==> config.mk <==
export PLATFORM = asap7
export DESIGN_NAME = cpu_out_display
export DESIGN_NICKNAME = d
export VERILOG_FILES = /design/src/rtl/cpu_out_display.sv
export SDC_FILE = /design/constraint.sdc
export NUM_CORES = 1
export LEC_CHECK = 0
export BUFFER_PORTS_ARGS = -buffer_cell BUFx4_ASAP7_75t_R
export CAP_MARGIN = 20
export CELL_PAD_IN_SITES_DETAIL_PLACEMENT = 1
export CELL_PAD_IN_SITES_GLOBAL_PLACEMENT = 1
export CORE_MARGIN = 1.2
export CORE_UTILIZATION = 44
export CORNER = TC
export CTS_CLUSTER_DIAMETER = 50
export DETAILED_ROUTE_END_ITERATION = 10
export HOLD_SLACK_MARGIN = 15.0
export PLACE_DENSITY = 0.81
export SKIP_LAST_GASP = 1
export SLEW_MARGIN = 20
export SYNTH_ARGS = -nofsm -noshare
export SYNTH_HDL_FRONTEND = slang
export SYNTH_SLANG_ARGS = --single-unit
==> constraint.sdc <==
# times in ps, capacitances in fF
create_clock -name boardCLK -period 310 [get_ports boardCLK]
set_clock_uncertainty 15 [all_clocks]
set_input_delay 77.5 -clock boardCLK [delete_from_list [all_inputs] [get_ports boardCLK]]
set_output_delay 77.5 -clock boardCLK [all_outputs]
set_load 1 [all_outputs]
==> src/rtl/cpu_out_display.sv <==
// Converts the CPU output byte to decimal with a serial shift-and-add-3 engine
// and drives a 4-digit multiplexed active-low seven-segment display.
module cpu_out_display #(
  parameter int REFRESH_DIV = 100000
) (
  input  logic        boardCLK,
  input  logic        reset,
  input  logic [7:0]  cpuOut,
  input  logic        signedMode,
  output logic [6:0]  seg,
  output logic [3:0]  an,
  output logic        dp,
  output logic [11:0] bcd,
  output logic        busy
);

  localparam int CW = (REFRESH_DIV > 2) ? $clog2(REFRESH_DIV) : 1;
  localparam logic [CW-1:0] REFRESH_MAX = CW'(REFRESH_DIV - 1);
  localparam logic [6:0] SEG_BLANK = 7'b1111111;
  localparam logic [6:0] SEG_MINUS = 7'b0111111;

  typedef enum logic [1:0] {IDLE, SHIFT, DONE} state_t;

  state_t      state_reg, state_next;
  logic [7:0]  last_value_reg, last_value_next;
  logic        last_mode_reg, last_mode_next;
  logic        neg_flag_reg, neg_flag_next;
  logic        neg_pend_reg, neg_pend_next;
  logic [11:0] bcd_reg, bcd_next;
  logic [11:0] scratch_reg, scratch_next;
  logic [7:0]  mag_reg, mag_next;
  logic [2:0]  count_reg, count_next;
  logic [CW-1:0] refresh_reg;
  logic [1:0]  index_reg;
  logic [11:0] adjusted;

  // Add-3 correction on every BCD nibble before the shift.
  genvar gi;
  generate
    for (gi = 0; gi < 3; gi++) begin : g_adj
      assign adjusted[gi*4 +: 4] = (scratch_reg[gi*4 +: 4] >= 4'd5) ?
                                   scratch_reg[gi*4 +: 4] + 4'd3 :
                                   scratch_reg[gi*4 +: 4];
    end
  endgenerate

  always_ff @(posedge boardCLK or posedge reset) begin
    if (reset) begin
      state_reg      <= IDLE;
      last_value_reg <= 8'd0;
      last_mode_reg  <= 1'b0;
      neg_flag_reg   <= 1'b0;
      neg_pend_reg   <= 1'b0;
      bcd_reg        <= 12'd0;
      scratch_reg    <= 12'd0;
      mag_reg        <= 8'd0;
      count_reg      <= 3'd0;
    end else begin
      state_reg      <= state_next;
      last_value_reg <= last_value_next;
      last_mode_reg  <= last_mode_next;
      neg_flag_reg   <= neg_flag_next;
      neg_pend_reg   <= neg_pend_next;
      bcd_reg        <= bcd_next;
      scratch_reg    <= scratch_next;
      mag_reg        <= mag_next;
      count_reg      <= count_next;
    end
  end

  always_comb begin
    state_next      = state_reg;
    last_value_next = last_value_reg;
    last_mode_next  = last_mode_reg;
    neg_flag_next   = neg_flag_reg;
    neg_pend_next   = neg_pend_reg;
    bcd_next        = bcd_reg;
    scratch_next    = scratch_reg;
    mag_next        = mag_reg;
    count_next      = count_reg;
    case (state_reg)
      IDLE: begin
        if ({cpuOut, signedMode} != {last_value_reg, last_mode_reg}) begin
          last_value_next = cpuOut;
          last_mode_next  = signedMode;
          if (signedMode && cpuOut[7]) begin
            mag_next      = ~cpuOut + 8'd1;
            neg_pend_next = 1'b1;
          end else begin
            mag_next      = cpuOut;
            neg_pend_next = 1'b0;
          end
          scratch_next = 12'd0;
          count_next   = 3'd0;
          state_next   = SHIFT;
        end
      end
      SHIFT: begin
        scratch_next = {adjusted[10:0], mag_reg[7]};
        mag_next     = {mag_reg[6:0], 1'b0};
        count_next   = count_reg + 3'd1;
        if (count_reg == 3'd7) state_next = DONE;
      end
      DONE: begin
        bcd_next      = scratch_reg;
        neg_flag_next = neg_pend_reg;
        state_next    = IDLE;
      end
      default: state_next = IDLE;
    endcase
  end

  // Refresh timing is free-running and independent of the converter.
  always_ff @(posedge boardCLK or posedge reset) begin
    if (reset) begin
      refresh_reg <= '0;
      index_reg   <= 2'd0;
    end else if (refresh_reg == REFRESH_MAX) begin
      refresh_reg <= '0;
      index_reg   <= index_reg + 2'd1;
    end else begin
      refresh_reg <= refresh_reg + 1'b1;
    end
  end

  function automatic logic [6:0] seg_of(input logic [3:0] d);
    case (d)
      4'd0:    return 7'b1000000;
      4'd1:    return 7'b1111001;
      4'd2:    return 7'b0100100;
      4'd3:    return 7'b0110000;
      4'd4:    return 7'b0011001;
      4'd5:    return 7'b0010010;
      4'd6:    return 7'b0000010;
      4'd7:    return 7'b1111000;
      4'd8:    return 7'b0000000;
      4'd9:    return 7'b0010000;
      default: return SEG_BLANK;
    endcase
  endfunction

  // Leading-zero blanking: tens only blank when hundreds is also zero.
  always_comb begin
    an  = ~(4'b0001 << index_reg);
    seg = SEG_BLANK;
    case (index_reg)
      2'd0: seg = seg_of(bcd_reg[3:0]);
      2'd1: seg = (bcd_reg[11:4] == 8'd0) ? SEG_BLANK : seg_of(bcd_reg[7:4]);
      2'd2: seg = (bcd_reg[11:8] == 4'd0) ? SEG_BLANK : seg_of(bcd_reg[11:8]);
      default: seg = neg_flag_reg ? SEG_MINUS : SEG_BLANK;
    endcase
  end

  assign dp   = 1'b1;
  assign bcd  = bcd_reg;
  assign busy = (state_reg != IDLE);

endmodule

==> results.json, run 1 <==
{
  "hold_slack_ps": 24.6,
  "via_per_inst": 6.68,
  "path_class": "register to output port",
  "leakage_nw": 66.0,
  "yosysSeqAreaShare": 0.414,
  "layout_commonest_cell": "BUFx3",
  "cp_max_fo": 5,
  "cp.required_ps": 218,
  "syn-mean-instance-area_um2": 0.142,
  "dieHeight_um": 14.2,
  "die_x_um": 14.2,
  "clkSlewWorstSetupHoldPaths_ps": 24,
  "hold_viol_final": 0,
  "relSlewSlack": 0.608,
  "clkPwrFrac": 0.126,
  "finalNetCount": 620,
  "fin_crit_sh": 1.29,
  "drc": 0,
  "ios": 36,
  "slowest_delay_ps": 78,
  "period_needed_ps": 401,
  "die_area_um2": 202,
  "cp.arrival_ps": 308,
  "antennaDiodeCount": 0,
  "fin_ws_ps": -90.7,
  "dpl.hpwl_um": 993,
  "cp-end-kind": "output port",
  "port_buffers": 34,
  "rsz0062_at_grt": "yes",
  "p_per_area_nw_per_um2": 19200,
  "max_cap_violations": 0,
  "yosysUniqueCellTypes": 31,
  "cpMostUsedCell": "AO221x1",
  "grt_max_degree": 68,
  "syn_area_um2": 61.3,
  "status": "finished, violations left",
  "grt_overflow": 0,
  "first_iter_violations": 152,
  "critPathBufInv": 1,
  "path_delay_family": "simple AND/OR/NAND/NOR gates",
  "largest_reg_flops": 17,
  "rows": 43,
  "numCtsBuffers": 9,
  "worstSkewPairLatency_ps": 64,
  "tritoncts": "built",
  "cts_htree_levels": 3,
  "yosys_register_bits": 67,
  "worstPathCellList": "AND4x2, AND4x1, OA21x2, AO221x1, AO221x1, BUFx4f",
  "power_frac_seq": 0.295,
  "power.internal_mw": 0.950,
  "wl_per_cell_um": 1.95,
  "syn_inst": 432,
  "final_cells": 700,
  "dp.cells": 662,
  "slowest_stage": "DFFASRHQNx1",
  "worstMarginPinSlew_ps": 125,
  "start_kind": "register",
  "wl_um": 1360,
  "finalInstanceArea_um2": 80.0,
  "clkSinkCount": 67,
  "irDropWorstVdd_mv": 7.17,
  "violations": "negative setup slack",
  "p_comb_frac": 0.579,
  "drive_above_1_share": 0.438,
  "firstDrtPassIters": 4,
  "layout_common_cells": "BUFx3, TIEHIx1, DFFASRHQNx1",
  "slew_viol_final": 0,
  "ys_warn_count": 1,
  "grt_pass1_vias": 4598,
  "cts_root_buf": "BUFx4",
  "place_congestion": 0.515,
  "place_area_um2": 74.9,
  "core_area_um2": 136,
  "dp_slack_ps": -30.0,
  "drtAntennaViolNets": 0,
  "clk_path_buf_depth": 2,
  "p_sw_mw": 0.590,
  "min_path_type": "primary input to async pin",
  "fmax_mhz": 2500,
  "grt_usage": 0.0856,
  "grt_pass1_wl_um": 2230,
  "vias": 4676,
  "initial_core_util": 0.451,
  "fin_util": 0.588,
  "synthToLayoutAreaGrowth_pct": 30.5,
  "setup_violations": 11,
  "netSwitchingFraction": 0.383
}
## worst register-to-register path, stage by stage, from the launching register on
cell         delay, ps
DFFASRHQNx1         70
OR5x1               55
OR4x1               47
OR4x1               42
XOR2x2              36
AND2x4              18
## cell usage after synthesis
library cell  instances  area share
AO22x1                2      0.0043
BUFx2                31       0.037
OAI21x1              19       0.036
OA21x2               38       0.063
AOI22x1               1      0.0024
OR2x2                 7       0.010
AO221x1              10       0.024
OR5x1                 2      0.0038
AND2x4                1      0.0024
AO32x1                5      0.0095
XNOR2x2              11       0.029
OA211x2               8       0.015
TIEHIx1               1     0.00071
AND3x1               17       0.024
AO31x2                2      0.0076
OR3x1                28       0.040
NAND3x1               1      0.0026
NOR2x1               10       0.014
OAI22x1              12       0.029
BUFx3                 4      0.0057
AND4x1                9       0.015
XOR2x2               16       0.042
OR4x1                 8       0.013
AND2x2               17       0.024
AO21x1               22       0.031
AND5x1                1      0.0019
INVx1                37       0.026
NAND2x1              36       0.051
AOI221x1              2      0.0067
DFFASRHQNx1          67        0.41
AOI21x1               7       0.013
## metrics by stage
stage / TNS, ps / power (mW)
after floorplan: -35.7 / 1.03
after global placement: -319 / 1.25
after detailed placement: -393 / 1.28
after CTS: -631 / 1.51
after global routing: -771 / 1.60
final: -633 / 1.54
## final cells by class
type	instances	area (µm²)
fillers	985	56.0
repair buffers	134	13.3
multi-input cells	292	32.1
tie cells	68	2.97
flip-flops and latches	67	25.4
clock inverters	4	0.379
inverters	37	1.94
well taps	86	2.51
clock buffers	12	1.47
## metal layers
layer	up-vias	wire length, µm	global-route usage
M1	1787	-	-
M2	2674	509	0.181
M3	193	757	0.193
M4	22	73	0.0196
M5	0	22	0.0196
M6	0	0	0
M7	-	0	0
## cells by family after synthesis
kind of cell | Yosys count | share of synthesized area
other | 1 | 0.000714
AO/OA/AOI/OAI | 128 | 0.242
XOR/XNOR | 27 | 0.0706
AND/OR/NAND/NOR | 137 | 0.203
flip-flops | 67 | 0.414
buffers and inverters | 72 | 0.0690
## power groups by stage
stage | clock, mW | combinational [mW] | sequential [mW]
after floorplan | 0 | 0.627 | 0.403
after global placement | 0 | 0.799 | 0.456
after detailed placement | 0 | 0.816 | 0.462
after CTS | 0.195 | 0.865 | 0.452
after global routing | 0.203 | 0.931 | 0.462
final | 0.193 | 0.892 | 0.454
## repair_timing
action | in CTS | in global routing
resized for setup | 30 | 19
pin swaps | 18 | 11
hold buffers | 0 | 0
setup buffers | 18 | 7
endpoints found under the setup margin | 19 | 27
## path summary, 6_finish.rpt
| check | start | end | slack (ps) | depth (start not counted) |
|---|---|---|---|---|
| setup / recovery | bcd[9] | seg[1] | -91 | 6 |
| hold / removal | reset | refresh_reg[10] | 25 | 3 |
| setup reg to reg | refresh_reg[3] | refresh_reg[16] | 14 | 5 |
| hold reg to reg | mag_reg[7] | scratch_reg[0] | 42 | 1 |
| max in group asynchronous | reset | last_mode_reg | 203 | 3 |
| min in group boardCLK | mag_reg[7] | scratch_reg[0] | 42 | 1 |
No activity file was read; power rests on OpenSTA's default activity.
==> inputs of run 2 (changes only) <==
- CELL_PAD_IN_SITES_DETAIL_PLACEMENT: 1 -> 2
- CELL_PAD_IN_SITES_GLOBAL_PLACEMENT: 1 -> 2
- CORE_UTILIZATION: 44 -> 37
- PLACE_DENSITY: 0.81 -> 0.8
==> run 2 against run 1 <==
Effect of this change:
- the run still ends with negative setup slack unresolved
- sequential share of layout area is 0.11 points lower
- hold slack better by 4.7 ps
- sequential power is 2% lower
- die area is 16% higher
- combinational power is 4.0% higher
- fmax is 0.67% lower
- critical endpoint is now seg[6]
- worst setup slack worse by 2.7 ps
- cell area is 0.35% higher
- via count is 0.68% higher
- sequential cell count stayed put
- routed wire length is 8.7% higher
- global-route usage is 0.80 points lower
==> results.json, run 2 (synthesis gave the netlist of run 1 again) <==
{
  "status": "finished, violations left",
  "violations": "negative setup slack",
  "cp.arrival_ps": 311,
  "first_iter_violations": 139,
  "firstDrtPassIters": 3,
  "period_needed_ps": 403,
  "ios": 36,
  "wl_um": 1480,
  "fmax_mhz": 2480,
  "clk_path_buf_depth": 2,
  "dieHeight_um": 15.3,
  "wl_m2_um": 574,
  "port_buffers": 34,
  "via_per_inst": 6.67,
  "largest_reg_flops": 17,
  "hold_viol_final": 0,
  "die_area_um2": 233,
  "r2r_cells": 6,
  "drtAntennaViolNets": 0,
  "worstMarginPinSlew_ps": 104,
  "wl_per_cell_um": 2.10,
  "cp.required_ps": 218,
  "vias": 4708,
  "leakage_nw": 66.0,
  "rsz0062_at_grt": "yes",
  "synthToLayoutAreaGrowth_pct": 31.0,
  "path_delay_family": "compound AO/OA/AOI/OAI gates",
  "path_class": "register to output port",
  "clkSinkCount": 67,
  "timing.rr.end": "last_mode_reg",
  "drc": 0,
  "wl_m4_um": 65,
  "setup_violations": 12,
  "p_per_area_nw_per_um2": 19500,
  "relSlewSlack": 0.676,
  "grt_pass1_wl_um": 2320,
  "tritoncts": "built",
  "finalNetCount": 618,
  "cp-end-kind": "output port",
  "antennaDiodeCount": 0,
  "critPathLaunch": "bcd[10]",
  "die_x_um": 15.3,
  "core_area_um2": 162,
  "grt_max_degree": 57,
  "drive_above_1_share": 0.426,
  "fin_ws_ps": -93.4,
  "crit_end": "seg[6]",
  "total_power_mw": 1.56,
  "path_depth": 7,
  "r2r-start": "last_value_reg[2]",
  "place_congestion": 0.566,
  "layout_commonest_cell": "BUFx3",
  "cts_htree_levels": 3,
  "rows": 47,
  "layout_common_cells": "BUFx3, TIEHIx1, DFFASRHQNx1",
  "min_path_type": "primary input to async pin",
  "worstPathCellList": "BUFx3, OAI21x1, AO221x1, OA211x2, AO21x1, OR2x2, BUFx6f",
  "cp_max_fo": 6,
  "clkSlewWorstSetupHoldPaths_ps": 23,
  "max_cap_violations": 0,
  "start_kind": "register",
  "fin_crit_sh": 1.30,
  "slowest_stage": "DFFASRHQNx1",
  "numCtsBuffers": 9,
  "dpl.hpwl_um": 1100,
  "grt_pass1_vias": 4619,
  "dr_wl_m3_um": 817,
  "cts_root_buf": "BUFx4",
  "dp_slack_ps": -30.1,
  "worstSkewPairLatency_ps": 63,
  "grt_usage": 0.0776,
  "grt_overflow": 0,
  "slew_viol_final": 0,
  "slowest_delay_ps": 76,
  "initial_core_util": 0.377,
  "reg2reg_setup_slack_ps": 6,
  "critPathBufInv": 2,
  "irDropWorstVdd_mv": 4.03
}
==> run 2: cell count changes in the layout (fill, tap and decap cells not counted), sizes merged <==
| cell | delta |
|---|---|
| BUF | -1 |
| INV | -1 |
==> run 2: how the worst min path moves through the flow <==
| stage | depth (start not counted) | slack (ps) | endpoint | startpoint |
|---|---|---|---|---|
| floorplan | 1 | 40 | neg_flag_reg | neg_flag_reg |
| global placement | 1 | 45 | scratch_reg[0] | mag_reg[7] |
| detailed placement | 1 | 45 | scratch_reg[0] | mag_reg[7] |
| CTS | 3 | 28 | refresh_reg[1] | reset |
| global route | 2 | 26 | last_value_reg[3] | cpuOut[3] |
| finish | 3 | 29 | refresh_reg[1] | reset |
==> run 2: final cells by class <==
type / instances / area, µm²
fillers: 1048 / 82.1
multi-input cells: 292 / 31.9
flip-flops and latches: 67 / 25.4
repair buffers: 132 / 13.6
tie cells: 68 / 2.97
well taps: 94 / 2.74
inverters: 37 / 1.87
clock buffers: 13 / 1.57
clock inverters: 3 / 0.219
==> run 2: stage by stage <==
| stage | util | hold WS, ps | instances | setup TNS [ps] | cell area [µm²] |
|---|---|---|---|---|---|
| floorplan | - | 40.1 | 499 | -35.7 | 64.5 |
| global placement | 0.464 | 45.5 | 670 | -363 | 75.3 |
| detailed placement | 0.464 | 45.4 | 670 | -442 | 75.3 |
| CTS | 0.487 | 28.1 | 698 | -646 | 79.0 |
| global route | 0.494 | 25.6 | 706 | -761 | 80.3 |
| finish | 0.494 | 29.3 | 706 | -623 | 80.3 |
==> run 2: repair_timing <==
item | CTS | global route
endpoints found under the setup margin | 19 | 30
setup buffers | 15 | 11
resized for setup | 35 | 20
hold buffers | 1 | 0
endpoints found under the hold margin | 11 | 0
pin swaps | 16 | 4
==> run 2: worst register-to-register path, stage delays in order, from the launching register on <==
cell	delay (ps)
DFFASRHQNx1	68
XOR2x2	40
AND5x1	52
BUFx3	27
AO31x2	28
BUFx6f	29
OA21x2	28
==> run 2: power breakdown <==
part	total (mW)	switching [mW]	leakage, nW	internal (mW)
Sequential	0.445	0.110	11.0	0.335
Clock	0.189	0.0928	2.23	0.0966
Combinational	0.928	0.390	52.7	0.539
Total	1.56	0.592	66.0	0.971
==> run 2: routing by layer <==
| layer | global-route usage | vias to the layer above |
|---|---|---|
| M1 | - | 1783 |
| M6 | 0 | 0 |
| M5 | 0.0170 | 2 |
| M3 | 0.174 | 125 |
| M2 | 0.163 | 2772 |
| M7 | 0 | - |
| M4 | 0.0192 | 26 |
==> inputs of run 3 (changes only) <==
- RECOVER_POWER: not set -> 25
==> run 3 against run 2 <==
Effect of this change:
- the flow still finishes with violations (negative setup slack)
- via count unchanged
- power about the same
- sequential share of layout area barely moved
- critical path type unchanged
- largest cell class unchanged
==> results.json, run 3 (synthesis gave the netlist of run 1 again) <==
{
  "p_per_area_nw_per_um2": 19500,
  "synthToLayoutAreaGrowth_pct": 30.8,
  "leakage_nw": 65.8,
  "numCtsBuffers": 9,
  "firstDrtPassIters": 3,
  "antennaDiodeCount": 0,
  "dr_wl_m3_um": 817,
  "multi_input_area_um2": 31.9,
  "cts_htree_levels": 3,
  "die_x_um": 15.3,
  "vias": 4708,
  "finalInstanceArea_um2": 80.2,
  "dpl.hpwl_um": 1100,
  "tritoncts": "built",
  "wl_m2_um": 574,
  "drive_above_1_share": 0.425,
  "fmax_mhz": 2480,
  "place_congestion": 0.566,
  "status": "finished, violations left",
  "start_kind": "register",
  "path_class": "register to output port",
  "fill_cells": 1052,
  "drtAntennaViolNets": 0,
  "clkSlewWorstSetupHoldPaths_ps": 22,
  "cts_root_buf": "BUFx4",
  "via_per_inst": 6.67,
  "rows": 47,
  "finalNetCount": 618,
  "grt_max_degree": 57,
  "irDropWorstVdd_mv": 4.03,
  "fin_util": 0.494,
  "slowest_stage": "DFFASRHQNx1",
  "cp-end-kind": "output port",
  "port_buffers": 34,
  "wl_per_cell_um": 2.10,
  "layout_common_cells": "BUFx3, TIEHIx1, DFFASRHQNx1",
  "seq_area_um2": 25.4,
  "fin_crit_sh": 1.30,
  "cp.arrival_ps": 311,
  "relSlewSlack": 0.202,
  "clkSinkCount": 67,
  "violations": "negative setup slack",
  "cp_max_fo": 6,
  "layout_commonest_cell": "BUFx3",
  "initial_core_util": 0.377,
  "cp.required_ps": 218,
  "hold_viol_final": 0,
  "worstPathCellList": "BUFx3, OAI21x1, AO221x1, OA211x2, AO21x1, OR2x2, BUFx6f",
  "slowest_delay_ps": 76,
  "first_iter_violations": 139,
  "grt_pass1_wl_um": 2320,
  "worstMarginPinSlew_ps": 255,
  "wl_um": 1480,
  "clk_path_buf_depth": 2,
  "die_area_um2": 233,
  "period_needed_ps": 403,
  "grt_overflow": 0,
  "rsz0062_at_grt": "yes",
  "grt_pass1_vias": 4619,
  "total_power_mw": 1.56,
  "setup_violations": 12,
  "wl_m4_um": 65,
  "largest_reg_flops": 17,
  "drc": 0,
  "place_area_um2": 75.3,
  "max_cap_violations": 0,
  "fin_ws_ps": -93.4,
  "min_path_type": "primary input to register",
  "core_area_um2": 162,
  "hold_slack_ps": 31.4,
  "dieHeight_um": 15.3,
  "slew_viol_final": 0,
  "worstSkewPairLatency_ps": 63,
  "grt_usage": 0.0776,
  "ios": 36
}
==> run 3: cell types whose count changed in the layout (fill, tap and decap cells not counted) <==
cell / before / now
BUFx6f: 27 / 26
BUFx2: 2 / 4
BUFx3: 77 / 76
INVx1: 27 / 28
INVx2: 6 / 5
==> run 3: worst paths after layout <==
check | from | endpoint | slack, ps | cells past startpoint
worst max register to register | last_value_reg[2] | last_mode_reg | 6 | 6
min in group asynchronous | reset | refresh_reg[1] | 44 | 3
max in group asynchronous | reset | scratch_reg[5] | 70 | 4
worst max-delay path | bcd[10] | seg[6] | -93 | 7
worst min-delay path | cpuOut[3] | last_value_reg[3] | 31 | 2
worst min register to register | mag_reg[7] | scratch_reg[0] | 43 | 1
==> run 3: what timing repair did <==
action                                  CTS  global route
setup buffers                            15            11
pin swaps                                16             4
hold endpoints to repair                 11             0
gates resized for setup                  35            20
endpoints found under the setup margin   19            30
hold buffers                              1             0
==> run 3: where the power goes <==
group          internal (mW)  total, mW  leakage (nW)  switching (mW)
combinational          0.538      0.928          52.5           0.390
clock                 0.0966      0.189          2.23          0.0928
sequential             0.336      0.445          11.0           0.110
==> run 3: layout make-up <==
cell class,instances,share of cell area
Multi-Input combinational cell,292,0.398
Tie cell,68,0.0371
Clock inverter,3,0.00273
Tap cell,94,0.0342
Sequential cell,67,0.317
Clock buffer,13,0.0196
Timing Repair Buffer,132,0.168
Inverter,37,0.0231
==> run 3: stage by stage <==
step / setup WS (ps) / std cells / setup TNS (ps)
finish: -93.4 / 706 / -623
global placement: -23.6 / 670 / -363
floorplan: -20.8 / 499 / -35.7
CTS: -95.2 / 698 / -646
global route: -103 / 706 / -761
detailed placement: -30.1 / 670 / -442
==> run 3: critical path, delay by kind of cell, from the launching register on <==
family / cells / cell delay [ps]
buffers and inverters: 2 / 46
AND/OR/NAND/NOR: 1 / 25
flip-flops: 1 / 76
AO/OA/AOI/OAI: 4 / 102
==> run 3: layer usage <==
metal | global-route usage | up-vias | part of all wire
M7 | 0 | - | 0
M2 | 0.163 | 2772 | 0.39
M5 | 0.0170 | 2 | 0.016
M3 | 0.174 | 125 | 0.55
M1 | - | 1783 | -
M6 | 0 | 0 | 0
M4 | 0.0192 | 26 | 0.044
